The PDK used here is ASAP7 with modified .lib files: the timing, capacitance and power values were changed, while the .lef, .gds and wire RC files are unchanged. All results below are for the modified .lib, and differ from what the original PDK gives.

--- src/rtl/seg7_scan_mux_if.sv ---
// Display-side bundle for seg7_scan_mux: datapath nibbles and controls in,
// multiplexed anode/segment drive out.
interface seg7_scan_mux_if #(
    parameter int unsigned NUM_DIGITS = 3,
    parameter int unsigned IDX_W      = 2
);
    logic                    mode;
    logic [IDX_W-1:0]        sw;
    logic                    hold;
    logic [4*NUM_DIGITS-1:0] cnt_in;
    logic [NUM_DIGITS-1:0]   dp_in;
    logic [NUM_DIGITS-1:0]   blank;
    logic [3:0]              cnt;
    logic [NUM_DIGITS-1:0]   an;
    logic [6:0]              seg;
    logic                    dp;
    logic                    tick;

    modport master (
        output mode, sw, hold, cnt_in, dp_in, blank,
        input  cnt, an, seg, dp, tick
    );

    modport slave (
        input  mode, sw, hold, cnt_in, dp_in, blank,
        output cnt, an, seg, dp, tick
    );
endinterface

--- src/rtl/seg7_scan_mux.sv ---
// Time-multiplexed N-digit 7-segment driver: auto scan or manual select, with
// per-digit blanking and decimal point, all outputs registered and active-low.
module seg7_scan_mux #(
    parameter int unsigned NUM_DIGITS = 3,
    parameter int unsigned DIV        = 50000,
    parameter int unsigned IDX_W      = 2
) (
    input logic            clk_i,
    input logic            rst_i,
    seg7_scan_mux_if.slave bus_io
);
    localparam int unsigned PreW = (DIV > 1) ? $clog2(DIV) : 1;

    logic [PreW-1:0]       presc_q, presc_d;
    logic [IDX_W-1:0]      idx_q, idx_d;
    logic                  tick;

    logic [3:0]            cnt_q, cnt_d;
    logic [NUM_DIGITS-1:0] an_q, an_d;
    logic [6:0]            seg_q, seg_d;
    logic                  dp_q, dp_d;

    logic [3:0]            nib;
    logic                  sel_dp, sel_blank, idx_valid;

    function automatic logic [6:0] hex7(input logic [3:0] n);
        logic [6:0] s;
        case (n)
            4'h0: s = 7'h3F;
            4'h1: s = 7'h06;
            4'h2: s = 7'h5B;
            4'h3: s = 7'h4F;
            4'h4: s = 7'h66;
            4'h5: s = 7'h6D;
            4'h6: s = 7'h7D;
            4'h7: s = 7'h07;
            4'h8: s = 7'h7F;
            4'h9: s = 7'h6F;
            4'hA: s = 7'h77;
            4'hB: s = 7'h7C;
            4'hC: s = 7'h39;
            4'hD: s = 7'h5E;
            4'hE: s = 7'h79;
            default: s = 7'h71;
        endcase
        return s;
    endfunction

    always_comb begin
        tick    = !bus_io.hold && (presc_q == PreW'(DIV - 1));
        presc_d = presc_q;
        idx_d   = idx_q;
        if (!bus_io.hold) begin
            presc_d = tick ? '0 : presc_q + PreW'(1);
            if (bus_io.mode) begin
                idx_d = bus_io.sw;
            end else if (tick) begin
                // An out-of-range index left over from manual mode also wraps to 0.
                idx_d = (32'(idx_q) >= NUM_DIGITS - 1) ? '0 : idx_q + IDX_W'(1);
            end
        end
    end

    always_comb begin
        nib       = 4'h0;
        sel_dp    = 1'b0;
        sel_blank = 1'b0;
        idx_valid = 1'b0;
        an_d      = '1;
        for (int i = 0; i < NUM_DIGITS; i++) begin
            if (idx_q == IDX_W'(i)) begin
                nib       = bus_io.cnt_in[4*i +: 4];
                sel_dp    = bus_io.dp_in[i];
                sel_blank = bus_io.blank[i];
                idx_valid = 1'b1;
                an_d[i]   = 1'b0;
            end
        end
        cnt_d = nib;
        seg_d = ~hex7(nib);
        dp_d  = ~sel_dp;
        if (sel_blank || !idx_valid) begin
            an_d  = '1;
            seg_d = 7'h7F;
            dp_d  = 1'b1;
        end
    end

    always_ff @(posedge clk_i) begin
        if (rst_i) begin
            presc_q <= '0;
            idx_q   <= '0;
            cnt_q   <= 4'h0;
            an_q    <= '1;
            seg_q   <= 7'h7F;
            dp_q    <= 1'b1;
        end else begin
            presc_q <= presc_d;
            idx_q   <= idx_d;
            cnt_q   <= cnt_d;
            an_q    <= an_d;
            seg_q   <= seg_d;
            dp_q    <= dp_d;
        end
    end

    assign bus_io.cnt  = cnt_q;
    assign bus_io.an   = an_q;
    assign bus_io.seg  = seg_q;
    assign bus_io.dp   = dp_q;
    assign bus_io.tick = tick;
endmodule

--- src/flat_wrapper.sv ---
// flat-port wrapper written by rule: the top's interface ports become plain ports
module seg7_scan_mux_flat 
#(
    parameter int unsigned NUM_DIGITS = 3,
    parameter int unsigned DIV        = 50000,
    parameter int unsigned IDX_W      = 2
)
  (clk_i, rst_i, bus_io_mode, bus_io_sw, bus_io_hold, bus_io_cnt_in, bus_io_dp_in, bus_io_blank, bus_io_cnt, bus_io_an, bus_io_seg, bus_io_dp, bus_io_tick);
  seg7_scan_mux_if #(.NUM_DIGITS(NUM_DIGITS), .IDX_W(IDX_W)) bus_io_i ();
  input logic clk_i;
  input logic rst_i;
  input wire logic [$bits(bus_io_i.mode)-1:0] bus_io_mode;
  input wire logic [$bits(bus_io_i.sw)-1:0] bus_io_sw;
  input wire logic [$bits(bus_io_i.hold)-1:0] bus_io_hold;
  input wire logic [$bits(bus_io_i.cnt_in)-1:0] bus_io_cnt_in;
  input wire logic [$bits(bus_io_i.dp_in)-1:0] bus_io_dp_in;
  input wire logic [$bits(bus_io_i.blank)-1:0] bus_io_blank;
  output wire logic [$bits(bus_io_i.cnt)-1:0] bus_io_cnt;
  output wire logic [$bits(bus_io_i.an)-1:0] bus_io_an;
  output wire logic [$bits(bus_io_i.seg)-1:0] bus_io_seg;
  output wire logic [$bits(bus_io_i.dp)-1:0] bus_io_dp;
  output wire logic [$bits(bus_io_i.tick)-1:0] bus_io_tick;
  assign bus_io_i.mode = bus_io_mode;
  assign bus_io_i.sw = bus_io_sw;
  assign bus_io_i.hold = bus_io_hold;
  assign bus_io_i.cnt_in = bus_io_cnt_in;
  assign bus_io_i.dp_in = bus_io_dp_in;
  assign bus_io_i.blank = bus_io_blank;
  assign bus_io_cnt = bus_io_i.cnt;
  assign bus_io_an = bus_io_i.an;
  assign bus_io_seg = bus_io_i.seg;
  assign bus_io_dp = bus_io_i.dp;
  assign bus_io_tick = bus_io_i.tick;
  seg7_scan_mux #(.NUM_DIGITS(NUM_DIGITS), .DIV(DIV), .IDX_W(IDX_W)) u_core (.clk_i(clk_i), .rst_i(rst_i), .bus_io(bus_io_i));
endmodule
--- config.mk ---
export PLATFORM = asap7
export DESIGN_NAME = seg7_scan_mux_flat
export DESIGN_NICKNAME = d
export VERILOG_FILES = /design/src/rtl/seg7_scan_mux_if.sv /design/src/rtl/seg7_scan_mux.sv /design/src/flat_wrapper.sv
export SDC_FILE = /design/constraint.sdc
export NUM_CORES = 1
export LEC_CHECK = 0
export BUFFER_PORTS_ARGS = -buffer_cell BUFx2_ASAP7_75t_R
export CAP_MARGIN = 0
export CORE_MARGIN = 0.5
export CORE_UTILIZATION = 55
export CORNER = WC
export CTS_BUF_LIST = BUFx8_ASAP7_75t_R
export CTS_CLUSTER_DIAMETER = 15
export DETAILED_ROUTE_END_ITERATION = 10
export PLACE_DENSITY = 0.81
export SETUP_SLACK_MARGIN = 10.0
export SYNTH_ARGS = -nofsm -noshare
export SYNTH_HDL_FRONTEND = slang
export SYNTH_SLANG_ARGS = --single-unit
export WC_NLDM_LIB_FILES = /design/modified/asap7sc7p5t_AO_RVT_SS_nldm_211120.lib /design/modified/asap7sc7p5t_INVBUF_RVT_SS_nldm_220122.lib /design/modified/asap7sc7p5t_OA_RVT_SS_nldm_211120.lib /design/modified/asap7sc7p5t_SIMPLE_RVT_SS_nldm_211120.lib /design/modified/asap7sc7p5t_SEQ_RVT_SS_nldm_220123.lib
--- constraint.sdc ---
# times in ps, capacitances in fF
create_clock -name clk_i -period 1390 [get_ports clk_i]
set_input_delay 208.5 -clock clk_i [delete_from_list [all_inputs] [get_ports clk_i]]
set_output_delay 208.5 -clock clk_i [all_outputs]
set_load 1 [all_outputs]
--- asap7_excerpts/config.mk ---
# Some lines of asap7/config.mk
# A value set with ?= is a default, which the design's own settings replace.
export DONT_USE_CELLS          = *x1p*_ASAP7* *xp*_ASAP7*
export DONT_USE_CELLS          += SDF* ICG*
export IO_PLACER_H             ?= M4
export IO_PLACER_V             ?= M5
export PLACE_DENSITY ?= 0.60
export MIN_ROUTING_LAYER       ?= M2
export MIN_CLK_ROUTING_LAYER   ?= M4
export MAX_ROUTING_LAYER       ?= M7
--- asap7_excerpts/tech.lef ---
# Some lines of asap7/lef/asap7_tech_1x_201209.lef
LAYER M2
  TYPE ROUTING ;
  DIRECTION HORIZONTAL ;
  WIDTH 0.018 ;
  PITCH 0.045 0.036 ;
END M2
LAYER M3
  TYPE ROUTING ;
  DIRECTION VERTICAL ;
  PITCH 0.036 ;
  WIDTH 0.018 ;
END M3
LAYER M4
  TYPE ROUTING ;
  DIRECTION HORIZONTAL ;
  PITCH 0.048 ;
  WIDTH 0.024 ;
END M4
LAYER M5
  TYPE ROUTING ;
  DIRECTION VERTICAL ;
  PITCH 0.048 ;
  WIDTH 0.024 ;
END M5
LAYER M6
  TYPE ROUTING ;
  DIRECTION HORIZONTAL ;
  PITCH 0.064 ;
  WIDTH 0.032 ;
END M6
LAYER M7
  TYPE ROUTING ;
  DIRECTION VERTICAL ;
  PITCH 0.064 ;
  WIDTH 0.032 ;
  TYPE ROUTING ;
  DIRECTION VERTICAL ;
END M7
# Some lines of asap7/lef/asap7sc7p5t_28_R_1x_220121a.lef
SITE asap7sc7p5t
  CLASS CORE ;
  SIZE 0.054 BY 0.270 ;
END asap7sc7p5t
--- asap7_excerpts/setRC.tcl ---
# Some lines of asap7/setRC.tcl
# Resistance in kohm and capacitance in fF, per um of wire. Final timing uses extracted values instead.
set_layer_rc -layer M2 -resistance 4.62311E-02 -capacitance 1.84542E-01
set_layer_rc -layer M3 -resistance 3.63251E-02 -capacitance 1.53955E-01
set_layer_rc -layer M4 -resistance 2.03083E-02 -capacitance 1.89434E-01
set_layer_rc -layer M5 -resistance 1.93005E-02 -capacitance 1.71593E-01
set_layer_rc -layer M6 -resistance 1.18619E-02 -capacitance 1.76146E-01
set_layer_rc -layer M7 -resistance 1.25311E-02 -capacitance 1.47030E-01
set_wire_rc -signal -resistance 3.23151E-02 -capacitance 1.73323E-01
set_wire_rc -clock -resistance 5.13971E-02 -capacitance 1.44549E-01
--- asap7_excerpts/modified/cells.lib ---
/* Modified .lib (not the original ASAP7 values) */
/* Excerpt of the modified library that the flow read. Cells: for some kinds of gate, the type with
   the most total area after synthesis (run 1). It also covers part of the worst setup path after
   layout (run 1). Some of that path's arcs have their delay table, with only the index points near
   the path's slews and loads. The other tables are samples, cut to their first index points. Units
   and nominal conditions, the same in each file, are given once. Everything else is left out. */
/* /design/modified/asap7sc7p5t_AO_RVT_SS_nldm_211120.lib (modified) */
library (asap7sc7p5t_AO_RVT_SS_nldm_211120) {
  delay_model : table_lookup;
  capacitive_load_unit (1,ff);
  leakage_power_unit : "1pW";
  time_unit : "1ps";
  voltage_unit : "1V";
  input_threshold_pct_fall : 50;
  input_threshold_pct_rise : 50;
  nom_voltage : 0.63;
  output_threshold_pct_fall : 50;
  output_threshold_pct_rise : 50;
  slew_lower_threshold_pct_fall : 10;
  slew_lower_threshold_pct_rise : 10;
  slew_upper_threshold_pct_fall : 90;
  slew_upper_threshold_pct_rise : 90;
  lu_table_template (delay_template_7x7_x1) {
    variable_1 : input_net_transition;
    variable_2 : total_output_net_capacitance;
  }
  cell (AO21x1_ASAP7_75t_R) {
    area : 0.08748;
    leakage_power () {
      value : 1276.46;
    }
    pin (Y) {
      direction : output;
      function : "(A1 * A2) + (B)";
      max_capacitance : 46.08;
      timing () {
        related_pin : "A1";
        timing_sense : positive_unate;
        timing_type : combinational;
        cell_rise (delay_template_7x7_x1) {
          index_1 ("5, 10");
          index_2 ("0.72, 1.44");
          values ( \
            "25.2663, 30.6428", \
            "26.5593, 31.939" \
          );
        }
      }
    }
    pin (A1) {
      direction : input;
      capacitance : 0.4682;
      rise_capacitance : 0.4682;
      fall_capacitance : 0.461425;
    }
    pin (A2) {
      direction : input;
      capacitance : 0.480709;
      rise_capacitance : 0.480493;
      fall_capacitance : 0.480709;
    }
    pin (B) {
      direction : input;
      capacitance : 0.481518;
      rise_capacitance : 0.47806;
      fall_capacitance : 0.481518;
    }
  }
}
/* /design/modified/asap7sc7p5t_INVBUF_RVT_SS_nldm_220122.lib (modified) */
library (asap7sc7p5t_INVBUF_RVT_SS_nldm_211120) {
  lu_table_template (delay_template_7x7_x1) {
    variable_1 : input_net_transition;
    variable_2 : total_output_net_capacitance;
  }
  power_lut_template (power_template_7x7_x1) {
    variable_1 : input_transition_time;
    variable_2 : total_output_net_capacitance;
  }
  cell (BUFx2_ASAP7_75t_R) {
    area : 0.0729;
    leakage_power () {
      value : 1546.44;
    }
    pin (Y) {
      direction : output;
      function : "A";
      max_capacitance : 92.16;
      timing () {
        related_pin : "A";
        timing_sense : positive_unate;
        timing_type : combinational;
        cell_fall (delay_template_7x7_x1) {
          index_1 ("5, 10");
          index_2 ("1.44, 2.88, 5.76");
          values ( \
            "32.6744, 38.158, 47.4795", \
            "34.6238, 40.0898, 49.4245" \
          );
        }
      }
    }
    pin (A) {
      direction : input;
      capacitance : 0.6078;
      rise_capacitance : 0.6078;
      fall_capacitance : 0.60765;
    }
  }
  cell (INVx1_ASAP7_75t_R) {
    area : 0.04374;
    leakage_power () {
      value : 360.651;
    }
    pin (Y) {
      direction : output;
      function : "!A";
      max_capacitance : 46.08;
      timing () {
        related_pin : "A";
        timing_sense : negative_unate;
        timing_type : combinational;
        cell_rise (delay_template_7x7_x1) {
          index_1 ("5, 10, 20");
          index_2 ("0.72, 1.44");
          values ( \
            "14.904, 21.935", \
            "17.5583, 24.6377", \
            "22.815, 30.0432" \
          );
        }
      }
      internal_power () {
        related_pin : "A";
        rise_power (power_template_7x7_x1) {
          index_1 ("5, 10");
          index_2 ("0.72, 1.44, 2.88");
          values ( \
            "0.0891669, 0.0905434, 0.091522", \
            "0.086618, 0.08858, 0.0897335" \
          );
        }
      }
    }
    pin (A) {
      direction : input;
      capacitance : 0.607704;
      rise_capacitance : 0.607704;
      fall_capacitance : 0.607018;
    }
  }
}
/* /design/modified/asap7sc7p5t_OA_RVT_SS_nldm_211120.lib (modified) */
library (asap7sc7p5t_OA_RVT_SS_nldm_211120) {
  lu_table_template (delay_template_7x7_x1) {
    variable_1 : input_net_transition;
    variable_2 : total_output_net_capacitance;
  }
  cell (OAI21x1_ASAP7_75t_R) {
    area : 0.11664;
    leakage_power () {
      value : 878.237;
    }
    pin (Y) {
      direction : output;
      function : "(!A1 * !A2) + (!B)";
      max_capacitance : 46.08;
      timing () {
        related_pin : "A1";
        timing_sense : negative_unate;
        timing_type : combinational;
        cell_rise (delay_template_7x7_x1) {
          index_1 ("5, 10");
          index_2 ("0.72, 1.44");
          values ( \
            "24.6327, 32.2549", \
            "26.9323, 34.5183" \
          );
        }
      }
    }
    pin (A1) {
      direction : input;
      capacitance : 1.14135;
      rise_capacitance : 1.14135;
      fall_capacitance : 1.13051;
    }
    pin (A2) {
      direction : input;
      capacitance : 0.970547;
      rise_capacitance : 0.970547;
      fall_capacitance : 0.968474;
    }
    pin (B) {
      direction : input;
      capacitance : 1.29599;
      rise_capacitance : 1.29497;
      fall_capacitance : 1.29599;
    }
  }
}
/* /design/modified/asap7sc7p5t_SIMPLE_RVT_SS_nldm_211120.lib (modified) */
library (asap7sc7p5t_SIMPLE_RVT_SS_nldm_211120) {
  lu_table_template (delay_template_7x7_x1) {
    variable_1 : input_net_transition;
    variable_2 : total_output_net_capacitance;
  }
  power_lut_template (power_template_7x7_x1) {
    variable_1 : input_transition_time;
    variable_2 : total_output_net_capacitance;
  }
  cell (AND2x2_ASAP7_75t_R) {
    area : 0.08748;
    leakage_power () {
      value : 1196.98;
    }
    pin (Y) {
      direction : output;
      function : "(A * B)";
      max_capacitance : 92.16;
      internal_power () {
        related_pin : "B";
        rise_power (power_template_7x7_x1) {
          index_1 ("5, 10");
          index_2 ("1.44, 2.88");
          values ( \
            "0.136071, 0.142", \
            "0.134407, 0.139943" \
          );
        }
      }
    }
    pin (A) {
      direction : input;
      capacitance : 0.54147;
      rise_capacitance : 0.54147;
      fall_capacitance : 0.528956;
    }
    pin (B) {
      direction : input;
      capacitance : 0.593369;
      rise_capacitance : 0.592764;
      fall_capacitance : 0.593369;
    }
  }
  cell (AND3x2_ASAP7_75t_R) {
    area : 0.10206;
    pin (Y) {
      direction : output;
      function : "(A * B * C)";
      max_capacitance : 92.16;
      timing () {
        related_pin : "B";
        timing_sense : positive_unate;
        timing_type : combinational;
        cell_fall (delay_template_7x7_x1) {
          index_1 ("20, 40");
          index_2 ("1.44, 2.88");
          values ( \
            "28.7658, 32.908", \
            "35.1751, 39.3563" \
          );
        }
      }
    }
    pin (A) {
      direction : input;
      capacitance : 0.663162;
      rise_capacitance : 0.662954;
      fall_capacitance : 0.663162;
    }
    pin (B) {
      direction : input;
      capacitance : 0.616473;
      rise_capacitance : 0.616473;
      fall_capacitance : 0.604955;
    }
    pin (C) {
      direction : input;
      capacitance : 0.656089;
      rise_capacitance : 0.656089;
      fall_capacitance : 0.643278;
    }
  }
  cell (MAJx2_ASAP7_75t_R) {
    area : 0.13122;
    leakage_power () {
      value : 1722.02;
    }
    pin (Y) {
      direction : output;
      function : "(A * B) + (A * C) + (B * C)";
      max_capacitance : 92.16;
      timing () {
        related_pin : "A";
        timing_sense : positive_unate;
        timing_type : combinational;
        cell_rise (delay_template_7x7_x1) {
          index_1 ("5, 10");
          index_2 ("1.44, 2.88, 5.76");
          values ( \
            "51.0531, 60.5352, 76.9554", \
            "53.509, 62.9647, 79.4049" \
          );
        }
      }
    }
    pin (A) {
      direction : input;
      capacitance : 0.550321;
      rise_capacitance : 0.550038;
      fall_capacitance : 0.550321;
    }
    pin (B) {
      direction : input;
      capacitance : 1.03577;
      rise_capacitance : 1.02745;
      fall_capacitance : 1.03577;
    }
    pin (C) {
      direction : input;
      capacitance : 0.873795;
      rise_capacitance : 0.873795;
      fall_capacitance : 0.872105;
    }
  }
  cell (NAND2x1_ASAP7_75t_R) {
    area : 0.08748;
    leakage_power () {
      value : 938.308;
    }
    pin (Y) {
      direction : output;
      function : "(!A) + (!B)";
      max_capacitance : 46.08;
      timing () {
        related_pin : "A";
        timing_sense : negative_unate;
        timing_type : combinational;
        cell_rise (delay_template_7x7_x1) {
          index_1 ("5, 10");
          index_2 ("0.72, 1.44, 2.88");
          values ( \
            "22.0405, 29.0292, 42.7122", \
            "24.4614, 31.5102, 45.2499" \
          );
        }
      }
    }
    pin (A) {
      direction : input;
      capacitance : 1.08213;
      rise_capacitance : 1.08213;
      fall_capacitance : 1.04413;
    }
    pin (B) {
      direction : input;
      capacitance : 1.0816;
      rise_capacitance : 1.08149;
      fall_capacitance : 1.0816;
    }
  }
  cell (NOR2x1_ASAP7_75t_R) {
    area : 0.08748;
    leakage_power () {
      value : 1257.85;
    }
    pin (Y) {
      direction : output;
      function : "(!A * !B)";
      max_capacitance : 46.08;
      timing () {
        related_pin : "A";
        timing_sense : negative_unate;
        timing_type : combinational;
        cell_rise (delay_template_7x7_x1) {
          index_1 ("5, 10");
          index_2 ("0.72, 1.44, 2.88");
          values ( \
            "16.0364, 21.384, 31.9625", \
            "17.9133, 23.3006, 33.9226" \
          );
        }
      }
    }
    pin (A) {
      direction : input;
      capacitance : 1.14705;
      rise_capacitance : 1.11397;
      fall_capacitance : 1.14705;
    }
    pin (B) {
      direction : input;
      capacitance : 1.1659;
      rise_capacitance : 1.1659;
      fall_capacitance : 1.1638;
    }
  }
  cell (OR3x1_ASAP7_75t_R) {
    area : 0.08748;
    leakage_power () {
      value : 853.235;
    }
    pin (Y) {
      direction : output;
      function : "(A) + (B) + (C)";
      max_capacitance : 46.08;
      timing () {
        related_pin : "A";
        timing_sense : positive_unate;
        timing_type : combinational;
        cell_fall (delay_template_7x7_x1) {
          index_1 ("80, 160, 320");
          index_2 ("2.88, 5.76, 11.52");
          values ( \
            "129.866, 157.613, 208.302", \
            "153.448, 181.922, 233.668", \
            "187.74, 216.811, 268.801" \
          );
        }
      }
      timing () {
        related_pin : "C";
        timing_sense : positive_unate;
        timing_type : combinational;
        cell_fall (delay_template_7x7_x1) {
          index_1 ("40, 80, 160");
          index_2 ("0.72, 1.44, 2.88");
          values ( \
            "88.4319, 98.1923, 114.118", \
            "98.875, 109.017, 125.331", \
            "113.201, 124.04, 141.187" \
          );
        }
      }
    }
    pin (A) {
      direction : input;
      capacitance : 0.67549;
      rise_capacitance : 0.67549;
      fall_capacitance : 0.67458;
    }
    pin (B) {
      direction : input;
      capacitance : 0.628411;
      rise_capacitance : 0.6203;
      fall_capacitance : 0.628411;
    }
    pin (C) {
      direction : input;
      capacitance : 0.629052;
      rise_capacitance : 0.618063;
      fall_capacitance : 0.629052;
    }
  }
  cell (OR4x1_ASAP7_75t_R) {
    area : 0.10206;
    pin (Y) {
      direction : output;
      function : "(A) + (B) + (C) + (D)";
      max_capacitance : 46.08;
      timing () {
        related_pin : "D";
        timing_sense : positive_unate;
        timing_type : combinational;
        cell_fall (delay_template_7x7_x1) {
          index_1 ("40, 80");
          index_2 ("2.88, 5.76");
          values ( \
            "140.369, 169.962", \
            "150.28, 180.044" \
          );
        }
      }
    }
    pin (A) {
      direction : input;
      capacitance : 0.681405;
      rise_capacitance : 0.681405;
      fall_capacitance : 0.677939;
    }
    pin (B) {
      direction : input;
      capacitance : 0.627152;
      rise_capacitance : 0.619282;
      fall_capacitance : 0.627152;
    }
    pin (C) {
      direction : input;
      capacitance : 0.622199;
      rise_capacitance : 0.612475;
      fall_capacitance : 0.622199;
    }
    pin (D) {
      direction : input;
      capacitance : 0.645684;
      rise_capacitance : 0.633808;
      fall_capacitance : 0.645684;
    }
  }
  cell (XOR2x2_ASAP7_75t_R) {
    area : 0.16038;
    leakage_power () {
      value : 1514.1;
    }
    pin (Y) {
      direction : output;
      function : "(A * !B) + (!A * B)";
      max_capacitance : 92.16;
      timing () {
        related_pin : "A";
        timing_sense : positive_unate;
        timing_type : combinational;
        when : "!B";
        cell_rise (delay_template_7x7_x1) {
          index_1 ("5, 10");
          index_2 ("1.44, 2.88");
          values ( \
            "38.552, 45.6777", \
            "40.2519, 47.3624" \
          );
        }
      }
    }
    pin (A) {
      direction : input;
      capacitance : 0.991288;
      rise_capacitance : 0.916703;
      fall_capacitance : 0.991288;
    }
    pin (B) {
      direction : input;
      capacitance : 1.05435;
      rise_capacitance : 1.05435;
      fall_capacitance : 1.04499;
    }
  }
}
/* /design/modified/asap7sc7p5t_SEQ_RVT_SS_nldm_220123.lib (modified) */
library (asap7sc7p5t_SEQ_RVT_SS_nldm_220123) {
  lu_table_template (delay_template_7x7) {
    variable_1 : input_net_transition;
    variable_2 : total_output_net_capacitance;
  }
  power_lut_template (passive_power_template_7x1) {
    variable_1 : input_transition_time;
  }
  cell (DFFHQNx1_ASAP7_75t_R) {
    area : 0.2916;
    leakage_power () {
      value : 2298.22;
    }
    pin (QN) {
      direction : output;
      function : "IQN";
      max_capacitance : 46.08;
      timing () {
        related_pin : "CLK";
        timing_sense : non_unate;
        timing_type : rising_edge;
        cell_rise (delay_template_7x7) {
          index_1 ("5, 10");
          index_2 ("0.72, 1.44");
          values ( \
            "90.2505, 100.26", \
            "92.6177, 102.621" \
          );
        }
      }
    }
    pin (CLK) {
      direction : input;
      capacitance : 0.477903;
      rise_capacitance : 0.477827;
      fall_capacitance : 0.477903;
      internal_power () {
        when : "(!D * !QN)";
        fall_power (passive_power_template_7x1) {
          index_1 ("5, 10, 20");
          values ( \
            "0.32945, 0.327915, 0.324924" \
          );
        }
      }
    }
    pin (D) {
      direction : input;
      capacitance : 0.561457;
      rise_capacitance : 0.561457;
      fall_capacitance : 0.554963;
    }
    ff (IQN,IQNN) {
      clocked_on : "CLK";
      next_state : "!D";
    }
  }
}
The following results are with the modified .lib, not the original.
==> The excerpt's cells in the synthesized netlist (run 1) <==
{ "synth_cell_usage": {"columns": ["cell_type", "count", "total_area_um2"], "rows": [
  ["DFFHQNx1", 33, 9.623],
  ["AND2x2", 21, 1.837],
  ["INVx1", 25, 1.094],
  ["NAND2x1", 11, 0.962],
  ["BUFx2", 11, 0.802],
  ["AO21x1", 9, 0.787],
  ["OR3x1", 9, 0.787],
  ["OAI21x1", 6, 0.700],
  ["XOR2x2", 4, 0.642],
  ["OR4x1", 6, 0.612],
  ["NOR2x1", 4, 0.350],
  ["MAJx2", 1, 0.131],
  ["AND3x2", 1, 0.102],
  ["types not in the excerpt (14)", 44, 5.234],
  ["total", 185, 23.663]
]} }

==> Slew, load and delay along the final worst setup path (run 1) <==
Extracted parasitics: loads include the wires, and delays are computed at the effective capacitance, not at the whole load.
{ "layout_path_start": {"kind": "in2reg", "port_arrival_ps": 208.5} }
{ "layout_arcs": {"columns": ["cell_type", "pins", "edge_in_out", "wire_delay_in_ps", "input_slew_ps", "load_fF", "arc_delay_ps", "t_out_ps"], "rows": [
  ["BUFx2", "A -> Y", "fall -> fall", 0.0, 0.1, 4.57, 41.4, 250.0],
  ["OR5x2", "A -> Y", "fall -> fall", 0.2, 37.1, 5.00, 173.0, 423.3],
  ["OR3x1", "A -> Y", "fall -> fall", 0.4, 95.9, 3.14, 136.9, 560.6],
  ["OR2x6", "B -> Y", "fall -> fall", 0.3, 79.9, 4.53, 104.7, 665.6],
  ["OR4x1", "D -> Y", "fall -> fall", 0.5, 40.3, 4.14, 153.2, 819.3],
  ["OR3x1", "C -> Y", "fall -> fall", 0.3, 106.0, 0.71, 103.3, 923.0],
  ["AND3x2", "B -> Y", "fall -> fall", 0.1, 35.9, 0.59, 31.4, 954.4]
]} }
{ "layout_capture": {"arrival_ps": 954.5, "t_required_ps": 1466.1, "path_slack_ps": 511.6} }

The following results are with the modified .lib, not the original.
==> impl_results.md, run 1 <==
* Final Max Slew Viols at 0
* Syn Area/Cell at ~0.13 µm²
* Worst slew pin tran at 187 ps
* H-tree levels at 2
* Clk pwr share at between 30% and 40%
* Total wire length at 383 µm
* Logic gate share of total power at around 21%
* Final Hold Viols at 0
* Placer Congestion at between 0.5 and 0.6
* Hold slack at 116 ps
* Synth Cell Area at 23.7 µm²
* CTS Buffer Depth at 2
* Antenna fix cells at 0
* Initial Util at approximately 56%
* Nets at 245
* Crit path DAT at 954 ps
* Worst clock skew at ~3.4 ps
* Min Tclk post-route at between 800 and 900 ps
* DP HPWL at around 300 µm
* DRC at 0
* #FFs+latches synth at 33
* Max-cap violations at 0
* Total GRT Usage at between 8 and 9%
* Vias in the first global route at approximately 1600
* Post-synth top cells: DFFHQNx1 (33), INVx1 (25), AND2x2 (21), AND3x1 (13)
* Hold_buf cts at 0
* Unrepaired setup endpoints after global routing: false
* Top FF cell, synth: DFFHQNx1
* Post-synthesis sequential area ratio at between 40% and 50%
* Count of different cell masters after synthesis at 27
* DR vias/cell at between 6 and 7
* Max-Slew Margin vs Limit at about two fifths
* Grt ovf at 0
* Synth area leaders: DFFHQNx1 (41%), AND2x2 (7.8%), AND3x1 (4.8%), INVx1 (4.6%), NAND2x1 (4.1%)
* Core area at 42.0 µm²
* Layout cell share with drive strength beyond 1 at around two fifths
* Postcts setup bufs at 0
* Row count at 24
* DRT iter0 DRCs at 27
* Final setup violation count at 0
* Clock sink total at 33
* TNS Setup at 0 ps
* CTS tree: done
* Die Y at 7.56 µm
* Total internal power at 0.0292 mW
* DR pass1 iterations at 3
* Status: finished clean
* Hold Crit Class: reg2reg
* CP max FO at 6
* Clock Latency Late Sink at between 80 and 90 ps
* # IOs at 40
* Power density cells at between 1500 and 2000 nW/µm²
* Final period util at between 60% and 70%
* Remaining antenna violation count at 0
* Sw power at around 0.013 mW
* Post-synth top area share at slightly above 40%
* Hold path startpoint: u_core.presc_q[13]
* Sw Share at between 30% and 40%
* # resized after CTS at 0
* Port-buffer cells at 39
* TritonCTS Buffers at 5
* Sequential Power Share at 42.2%
* Maximum vdd drop at between 300 and 400 µV
* Clock Tree Root: BUFx8
* Lkg Pwr at ~220 nW
* Crit end category: register
* Largest net degree at the start of global routing at 18
* Die ar. at between 50 and 60 µm²
* Startpoint types: primary input
* Reg2Reg Setup Slack at approximately 530 ps
* Worst Hold Path EP: u_core.presc_q[13]
* Achievable Freq at 1140 MHz
* Vias at ~1700
* Area grow syn2layout at 19.2%
* Crit Reg-Reg Endpoint: u_core.presc_q[15]
* RR Startpoint: u_core.presc_q[0]
* Post-Syn Nets at between 200 and 250
* Register-to-Register Path Depth at 6
* WL/cell at approximately 1.4 µm
* Post-synth ARST share at 0%
* Yosys top cell by area: DFFHQNx1
* Worst-path clk slew at 26 ps
* Count leader, synth: DFFHQNx1
* CP required at about 1500 ps
* Crit Path Category: in2reg
* DIE WIDTH at between 7 and 8 µm
* Post-Syn Instances at ~190
* Synth warn at 1
* Global-route wire length before repair at roughly 660 µm
* Hold path depth at 1
[state kept, by name, indices dropped and copies added (netlist names)]
name and flops:
u_core.bus_io.an 3, u_core.bus_io.cnt 4, u_core.bus_io.dp 1, u_core.bus_io.seg 7, u_core.idx_q 2, u_core.presc_q 16
[power groups by stage]
stage               logic [mW]  registers [mW]  clock network, mW
finish                 0.00881          0.0181             0.0159
global route           0.00934          0.0181             0.0167
CTS                    0.00883          0.0181             0.0161
detailed placement     0.00882          0.0186                  0
global placement       0.00861          0.0186                  0
floorplan              0.00714          0.0183                  0
[critical path: stages]
cell    delay (ps)
BUFx2           41
OR5x2          173
OR3x1          137
OR2x6          105
OR4x1          153
OR3x1          103
AND3x2          31
[metal layers]
metal | wire length (µm) | vias up | global-route usage, %
M7 | 0 | - | 0
M6 | 0 | 0 | 0
M5 | 12 | 0 | 3.62
M4 | 29 | 16 | 2.93
M3 | 196 | 91 | 18.5
M2 | 145 | 860 | 18.5
M1 | - | 700 | -
[how the worst max path moves through the flow]
stage | startpoint | endpoint | slack, ps
final | bus_io_hold | u_core.presc_q[15] | 512
after global placement | bus_io_hold | u_core.presc_q[14] | 441
after CTS | bus_io_hold | u_core.presc_q[15] | 515
after detailed placement | bus_io_hold | u_core.presc_q[14] | 429
after floorplan | bus_io_hold | u_core.presc_q[14] | 504
after global routing | bus_io_hold | bus_io_tick | 497
[final cells by class]
class | count | area [µm²]
tap | 48 | 1.40
inverter | 25 | 1.09
clock inverter | 3 | 0.160
fill | 225 | 13.8
clock buffer | 5 | 0.875
multi-input combinational | 116 | 12.1
sequential | 33 | 9.62
timing repair buffer | 40 | 2.92
[metrics by stage]
step	power, mW	cells	setup slack [ps]	instance area (µm²)	util, %
5_1_grt	0.0442	270	497	28.2	67.2
3_5_place_dp	0.0274	262	429	27.2	64.7
6_report	0.0428	270	512	28.2	67.2
3_3_place_gp	0.0272	262	441	27.2	64.7
4_1_cts	0.0430	270	515	28.2	67.2
2_1_floorplan	0.0255	185	504	23.7	-
[cells by family after synthesis]
family | after synthesis | synth area share [%]
adder cells (fa/ha/maj) | 1 | 0.555
AO/OA/AOI/OAI | 37 | 19.0
flip-flops | 33 | 40.7
XOR/XNOR | 6 | 4.07
buffers and inverters | 36 | 8.01
AND/OR/NAND/NOR | 72 | 27.7
[placed cells by master (no fill, tap or decap), types with 3 or more instances in the layout]
cell type and instances:
AND2x2 21, AND3x1 13, AO21x1 9, AO221x1 5, AO22x1 5, AOI22x1 4, BUFx2 40, BUFx8 5
DFFHQNx1 33, INVx1 26, NAND2x1 11, NOR2x1 4, OA211x2 3, OAI21x1 6, OR2x2 3, OR3x1 9
OR4x1 6, XOR2x2 4
No activity file was read; power rests on OpenSTA's default activity.
==> run 2, diff against run 1 <==
--- a/config.mk
+++ b/config.mk
@@ -5,15 +5,16 @@
 export SDC_FILE = /design/constraint.sdc
 export NUM_CORES = 1
 export LEC_CHECK = 0
+export ABC_AREA = 1
 export BUFFER_PORTS_ARGS = -buffer_cell BUFx2_ASAP7_75t_R
 export CAP_MARGIN = 0
 export CORE_MARGIN = 0.5
-export CORE_UTILIZATION = 55
+export CORE_UTILIZATION = 52
 export CORNER = WC
 export CTS_BUF_LIST = BUFx8_ASAP7_75t_R
 export CTS_CLUSTER_DIAMETER = 15
 export DETAILED_ROUTE_END_ITERATION = 10
-export PLACE_DENSITY = 0.81
+export PLACE_DENSITY = 0.8
 export SETUP_SLACK_MARGIN = 10.0
 export SYNTH_ARGS = -nofsm -noshare
 export SYNTH_HDL_FRONTEND = slang
==> constraint.sdc (replaced) <==
# times in ps, capacitances in fF
create_clock -name clk_i -period 790 [get_ports clk_i]
set_input_delay 118.5 -clock clk_i [delete_from_list [all_inputs] [get_ports clk_i]]
set_output_delay 118.5 -clock clk_i [all_outputs]
set_load 1 [all_outputs]
The following results are with the modified .lib, not the original.
==> impl_results.md, run 2 <==
* Status: finished clean
* Layout cell share with drive strength beyond 1 at ~29%
* Fin util at a little over three fifths
* DR pass1 iterations at 3
* H-tree levels at 2
* Max-Slew Margin vs Limit at roughly 20%
* Top FF cell, synth: DFFHQNx1
* Dpl ws at roughly 180 ps
* Clock Latency Late Sink at 80 ps
* Fillers at around 270
* Vias in the first global route at between 1500 and 2000
* CP max FO at 14
* Clock sink total at 33
* Slowest stage delay, CP at slightly below 200 ps
* Crit-path leading delay family: compound AO/OA/AOI/OAI gates
* DRC at 0
* Max reg flops at 16
* Post-synthesis sequential area ratio at a little over a third
* Row count at 26
* Crit Path Category: reg2reg
* Post-synth ARST share at 0%
* TritonCTS Buffers at 5
* Hold_buf cts at 0
* Reg area at 9.62 µm²
* Worst clock skew at between 3 and 4 ps
* WL M2 at between 150 and 200 µm
* Final Hold Viols at 0
* Initial Util at approximately 53%
* Yosys top cell by area: DFFHQNx1
* Remaining antenna violation count at 0
* WL/cell at about 1.2 µm
* Unrepaired setup endpoints after global routing: false
* Dpl cell area at ~30 µm²
* Crit path top cell by count: NAND2x1
* #FFs+latches synth at 33
* DIE WIDTH at 8.14 µm
* Final Max Slew Viols at 0
* Worst-path clk slew at around 24 ps
* Sequential Power Share at 40.1%
* Pwr Total at 0.0801 mW
* Total GRT Usage at under 10%
* Sw Share at 32.1%
* Core area at ~50 µm²
* DP HPWL at approximately 330 µm
* Min Tclk post-route at 611 ps
* CTS tree: done
* Post-synth top area share at between 30% and 40%
* Antenna fix cells at 0
* Synth Cell Area at roughly 26 µm²
* Grt ovf at 0
* Vias at between 1500 and 2000
* DRT iter0 DRCs at 18
* Port-buffer cells at 39
* Crit path DAT at between 600 and 700 ps
* Worst path slowest cell: DFFHQNx1
* Startpoint types: register
* Most common cell after layout, fill and taps aside: INVx1
* Worst Slack Setup Final at between 150 and 200 ps
* Design area at 31.3 µm²
* Max-cap violations at 0
* Synth area leaders: DFFHQNx1 (36%), AND3x1 (10%), INVx1 (8.3%), NOR2x1 (6.6%), AND2x2 (6.3%)
* CP required at ~840 ps
* Achievable Freq at 1640 MHz
* Post-synth top cells: INVx1 (50), DFFHQNx1 (33), AND3x1 (31), NOR2x1 (20), AND2x2 (19)
* Total internal power at between 0.05 and 0.06 mW
* Power density cells at about 2600 nW/µm²
* Synth warn at 1
* Postcts setup bufs at 0
* Final period util at 77.3%
* Nets at 293
* TNS Setup at 0 ps
* Hold slack at around 86 ps
* Area of the multi-input gates at 13.5 µm²
* Maximum vdd drop at between 600 and 700 µV
* # IOs at 40
* Placer Congestion at ~0.51
* Lkg Pwr at between 200 and 250 nW
* Die ar. at around 66 µm²
* Crit end category: register
* Most frequent cells in the layout: INVx1 (51), BUFx2 (39), DFFHQNx1 (33)
* Die Y at between 8 and 9 µm
* Sw power at between 0.02 and 0.03 mW
* Reg with most FFs: u_core.presc_q
* Clk pwr share at approximately 37%
* Hold Crit Class: in2reg
* Count leader, synth: INVx1
* Worst path bufs/invs at 1
* Routed M4 length at approximately 29 µm
* Count of different cell masters after synthesis at 28
* Global-route wire length before repair at ~700 µm
* # resized after CTS at 0
* Routed wl M3 at about 200 µm
* Area grow syn2layout at 18.1%
* Post-Syn Nets at roughly 250
* Syn Area/Cell at approximately 0.12 µm²
* Total wire length at about 400 µm
* Logic gate share of total power at a little under a quarter
* Post-Syn Instances at ~230
* CP Cell Sequence: INVx2 -> AND2x4 -> AOI211x1 -> OA21x2 -> NAND2x1 -> NAND2x1
* Placed Cells at approximately 310
* DR vias/cell at 5.67
* Worst slew pin tran at ~250 ps
* Final setup violation count at 0
* CTS Buffer Depth at 2
* Largest net degree at the start of global routing at 17
* Non-filler cells, final at ~320
* Clock Tree Root: BUFx8
-- run 2: changes by cell type in the layout (fill, tap and decap cells not counted), moves of 6 or more --
cell / delta
AND3x1: +18
AOI211x1: +6
AOI21x1: +13
OR3x1: -9
INVx1: +25
NOR2x1: +16
OR4x1: -6
-- run 2: logic make-up after synthesis --
group,count (synthesis),share of synthesized area (%)
AND/OR/NAND/NOR,88,29.7
buffers and inverters,61,12.5
AO/OA/AOI/OAI,46,21.4
flip-flops,33,36.3
-- run 2: worst paths after layout --
| kind | start | to | slack (ps) | cells past startpoint |
|---|---|---|---|---|
| max | u_core.idx_q[0] | u_core.bus_io.seg[0] | 179 | 6 |
| min | bus_io_hold | u_core.presc_q[0] | 86 | 3 |
| max reg2reg | u_core.idx_q[0] | u_core.bus_io.seg[0] | 179 | 6 |
| min reg2reg | u_core.presc_q[6] | u_core.presc_q[6] | 108 | 1 |
-- run 2: tightest hold or removal path: stages --
cell and delay (ps):
BUFx2 28, AO21x1 30, NOR2x1 16
-- run 2: power by group through the flow --
stage          combinational (mW)  sequential (mW)  clock [mW]
2_1_floorplan              0.0155           0.0325           0
3_3_place_gp               0.0187           0.0331           0
3_5_place_dp               0.0188           0.0331           0
4_1_cts                    0.0189           0.0322      0.0297
5_1_grt                    0.0198           0.0323      0.0310
6_report                   0.0187           0.0322      0.0292
-- run 2: layout make-up --
| type | instances | share of cell area [%] |
|---|---|---|
| clock inverter | 1 | 0.140 |
| multi-input combinational | 134 | 43.3 |
| inverter | 56 | 8.44 |
| clock buffer | 6 | 3.36 |
| timing repair buffer | 39 | 9.10 |
| tap | 52 | 4.85 |
| sequential | 33 | 30.8 |
-- run 2: per-layer routing --
metal | GRT usage (%) | share of wire, % | vias to the layer above
M1 | - | - | 802
M2 | 17.8 | 39 | 909
M3 | 16.5 | 50 | 79
M4 | 3.26 | 7.2 | 29
M5 | 2.82 | 3.7 | 0
M6 | 0 | 0 | 0
M7 | 0 | 0 | -
==> run 3, diff against run 2 <==
--- a/config.mk
+++ b/config.mk
@@ -9,7 +9,7 @@
 export BUFFER_PORTS_ARGS = -buffer_cell BUFx2_ASAP7_75t_R
 export CAP_MARGIN = 0
 export CORE_MARGIN = 0.5
-export CORE_UTILIZATION = 52
+export CORE_UTILIZATION = 55
 export CORNER = WC
 export CTS_BUF_LIST = BUFx8_ASAP7_75t_R
 export CTS_CLUSTER_DIAMETER = 15
==> constraint.sdc (replaced) <==
# times in ps, capacitances in fF
create_clock -name clk_i -period 570 [get_ports clk_i]
set_input_delay 85.5 -clock clk_i [delete_from_list [all_inputs] [get_ports clk_i]]
set_output_delay 85.5 -clock clk_i [all_outputs]
set_load 1 [all_outputs]
The following results are with the modified .lib, not the original.
==> impl_results.md, run 3 (synthesis gave the netlist of run 2 again) <==
* Status: finished clean
* Die Y at between 7 and 8 µm
* DIE WIDTH at between 7 and 8 µm
* Max-cap violations at 0
* Unrepaired setup endpoints after global routing: false
* Layout cell share with drive strength beyond 1 at between 30 and 40%
* Remaining antenna violation count at 0
* CTS tree: done
* H-tree levels at 2
* WL M2 at approximately 160 µm
* Max-Slew Margin vs Limit at between 30% and 40%
* # IOs at 40
* Achievable Freq at roughly 1900 MHz
* Placer Congestion at just over 0.5
* CTS Buffer Depth at 2
* Routed wl M3 at 201 µm
* Vias in the first global route at around 1800
* Routed M4 length at ~33 µm
* Crit end category: register
* DR vias/cell at roughly 5.7
* GR Util M2 at between 20 and 25%
* CP required at roughly 620 ps
* Initial Util at around 57%
* Total wire length at ~400 µm
* Min Tclk post-route at 533 ps
* Final Max Slew Viols at 0
* GR peak layer: M2
* Clk pwr share at a little over a third
* Largest net degree at the start of global routing at 12
* Startpoint types: register
* Hold Crit Class: in2reg
* DRC at 0
* Most common cell after layout, fill and taps aside: INVx1
* Hold path depth at 3
* Max reg flops at 16
* Crit path DAT at approximately 580 ps
* Reg with most FFs: u_core.presc_q
* Postcts setup bufs at 0
* Area grow syn2layout at 19.3%
* Die ar. at 63.0 µm²
* DRT iter0 DRCs at 21
* TNS Setup at 0 ps
* Sw power at between 0.03 and 0.04 mW
* Final period util at between 90 and 100%
* Global-route wire length before repair at between 700 and 800 µm
* CP max FO at 10
* Clock sink total at 33
* Worst slew pin tran at slightly below 200 ps
* Sw Share at between 30% and 40%
* TritonCTS Buffers at 5
* Vias at between 1500 and 2000
* Port-buffer cells at 39
* Nets at a little under 300
* Hold path startpoint: bus_io_dp_in[1]
* Design area at 31.6 µm²
* Pwr Total at roughly 0.11 mW
* M4 Resource Use GR at around 3.3%
* Worst clock skew at approximately 3.6 ps
* Dpl cell area at just over 30 µm²
* Clock Tree Root: BUFx8
* Total internal power at roughly 0.073 mW
* Crit Reg-Reg Endpoint: u_core.bus_io.seg[5]
* Logic gate share of total power at 24.3%
* DP HPWL at roughly 330 µm
* RR Startpoint: u_core.idx_q[1]
* Sequential Power Share at ~39%
* Row count at 25
* Clock Latency Late Sink at slightly above 80 ps
* Dpl ws at between 40 and 50 ps
* Reg2Reg Setup Slack at around 37 ps
* Worst-path clk slew at 26 ps
* Core area at 46.3 µm²
* M3 Usage GRT at between 10% and 20%
* Final Hold Viols at 0
* Most frequent cells in the layout: INVx1 (50), BUFx2 (42), DFFHQNx1 (33)
* Antenna fix cells at 0
* Worst Hold Path EP: u_core.bus_io.dp
* Worst Slack Setup Final at 37.2 ps
* Power density cells at between 3000 and 4000 nW/µm²
* Lkg Pwr at ~250 nW
* Grt ovf at 0
* Register-to-Register Path Depth at 9
* Setup crit start: u_core.idx_q[1]
* Crit Path Category: reg2reg
* Maximum vdd drop at between 1000 and 1500 µV
* DR pass1 iterations at 3
* # resized after CTS at 0
* Hold_buf cts at 0
* Final setup violation count at 0
* Total GRT Usage at 9.29%
* WL/cell at between 1 and 1.5 µm
* Fin util at around two thirds
* Fillers at approximately 250
[run 3: power by group through the flow]
stage / sequential [mW] / combinational, mW / clock, mW
2_1_floorplan: 0.0451 / 0.0214 / 0
3_3_place_gp: 0.0450 / 0.0270 / 0
3_5_place_dp: 0.0451 / 0.0272 / 0
4_1_cts: 0.0437 / 0.0273 / 0.0410
5_1_grt: 0.0438 / 0.0288 / 0.0426
6_report: 0.0437 / 0.0271 / 0.0407
[run 3: critical path, cell delays in order (launching register included)]
cell,delay (ps)
DFFHQNx1,102
BUFx3,69
INVx8,32
AND3x1,28
INVx1,19
AND3x1,87
INVx2,58
NOR2x1,38
AOI22x1,26
NAND2x1,34
[run 3: final cells by class]
cell class              instances  area [µm²]  share of cell area (%)
clock buffers                   5       0.875                    2.77
clock inverters                 3       0.204                   0.646
inverters                      56        2.64                    8.36
multi-input cells             134        13.5                    42.9
flip-flops and latches         33        9.62                    30.5
well taps                      50        1.46                    4.62
repair buffers                 44        3.24                    10.2
[run 3: metrics by stage]
stage / hold slack [ps] / cells
after floorplan: 103 / 228
after global placement: 107 / 317
after detailed placement: 108 / 317
after CTS: 50.4 / 325
after global routing: 52.7 / 325
final: 51.8 / 325
[run 3: how the worst max path moves through the flow]
stage / endpoint / slack, ps / cells after the start
floorplan: u_core.bus_io.seg[0] / 65 / 7
global placement: u_core.bus_io.seg[5] / 51 / 9
detailed placement: u_core.bus_io.seg[3] / 41 / 9
CTS: u_core.bus_io.seg[3] / 38 / 9
global route: u_core.bus_io.seg[5] / 16 / 9
finish: u_core.bus_io.seg[5] / 37 / 9
[run 3: metal layers]
layer,vias to the layer above,part of all wire [%]
M1,813,-
M2,943,40
M3,82,49
M4,26,8.1
M5,0,3.2
M6,0,0
M7,-,0
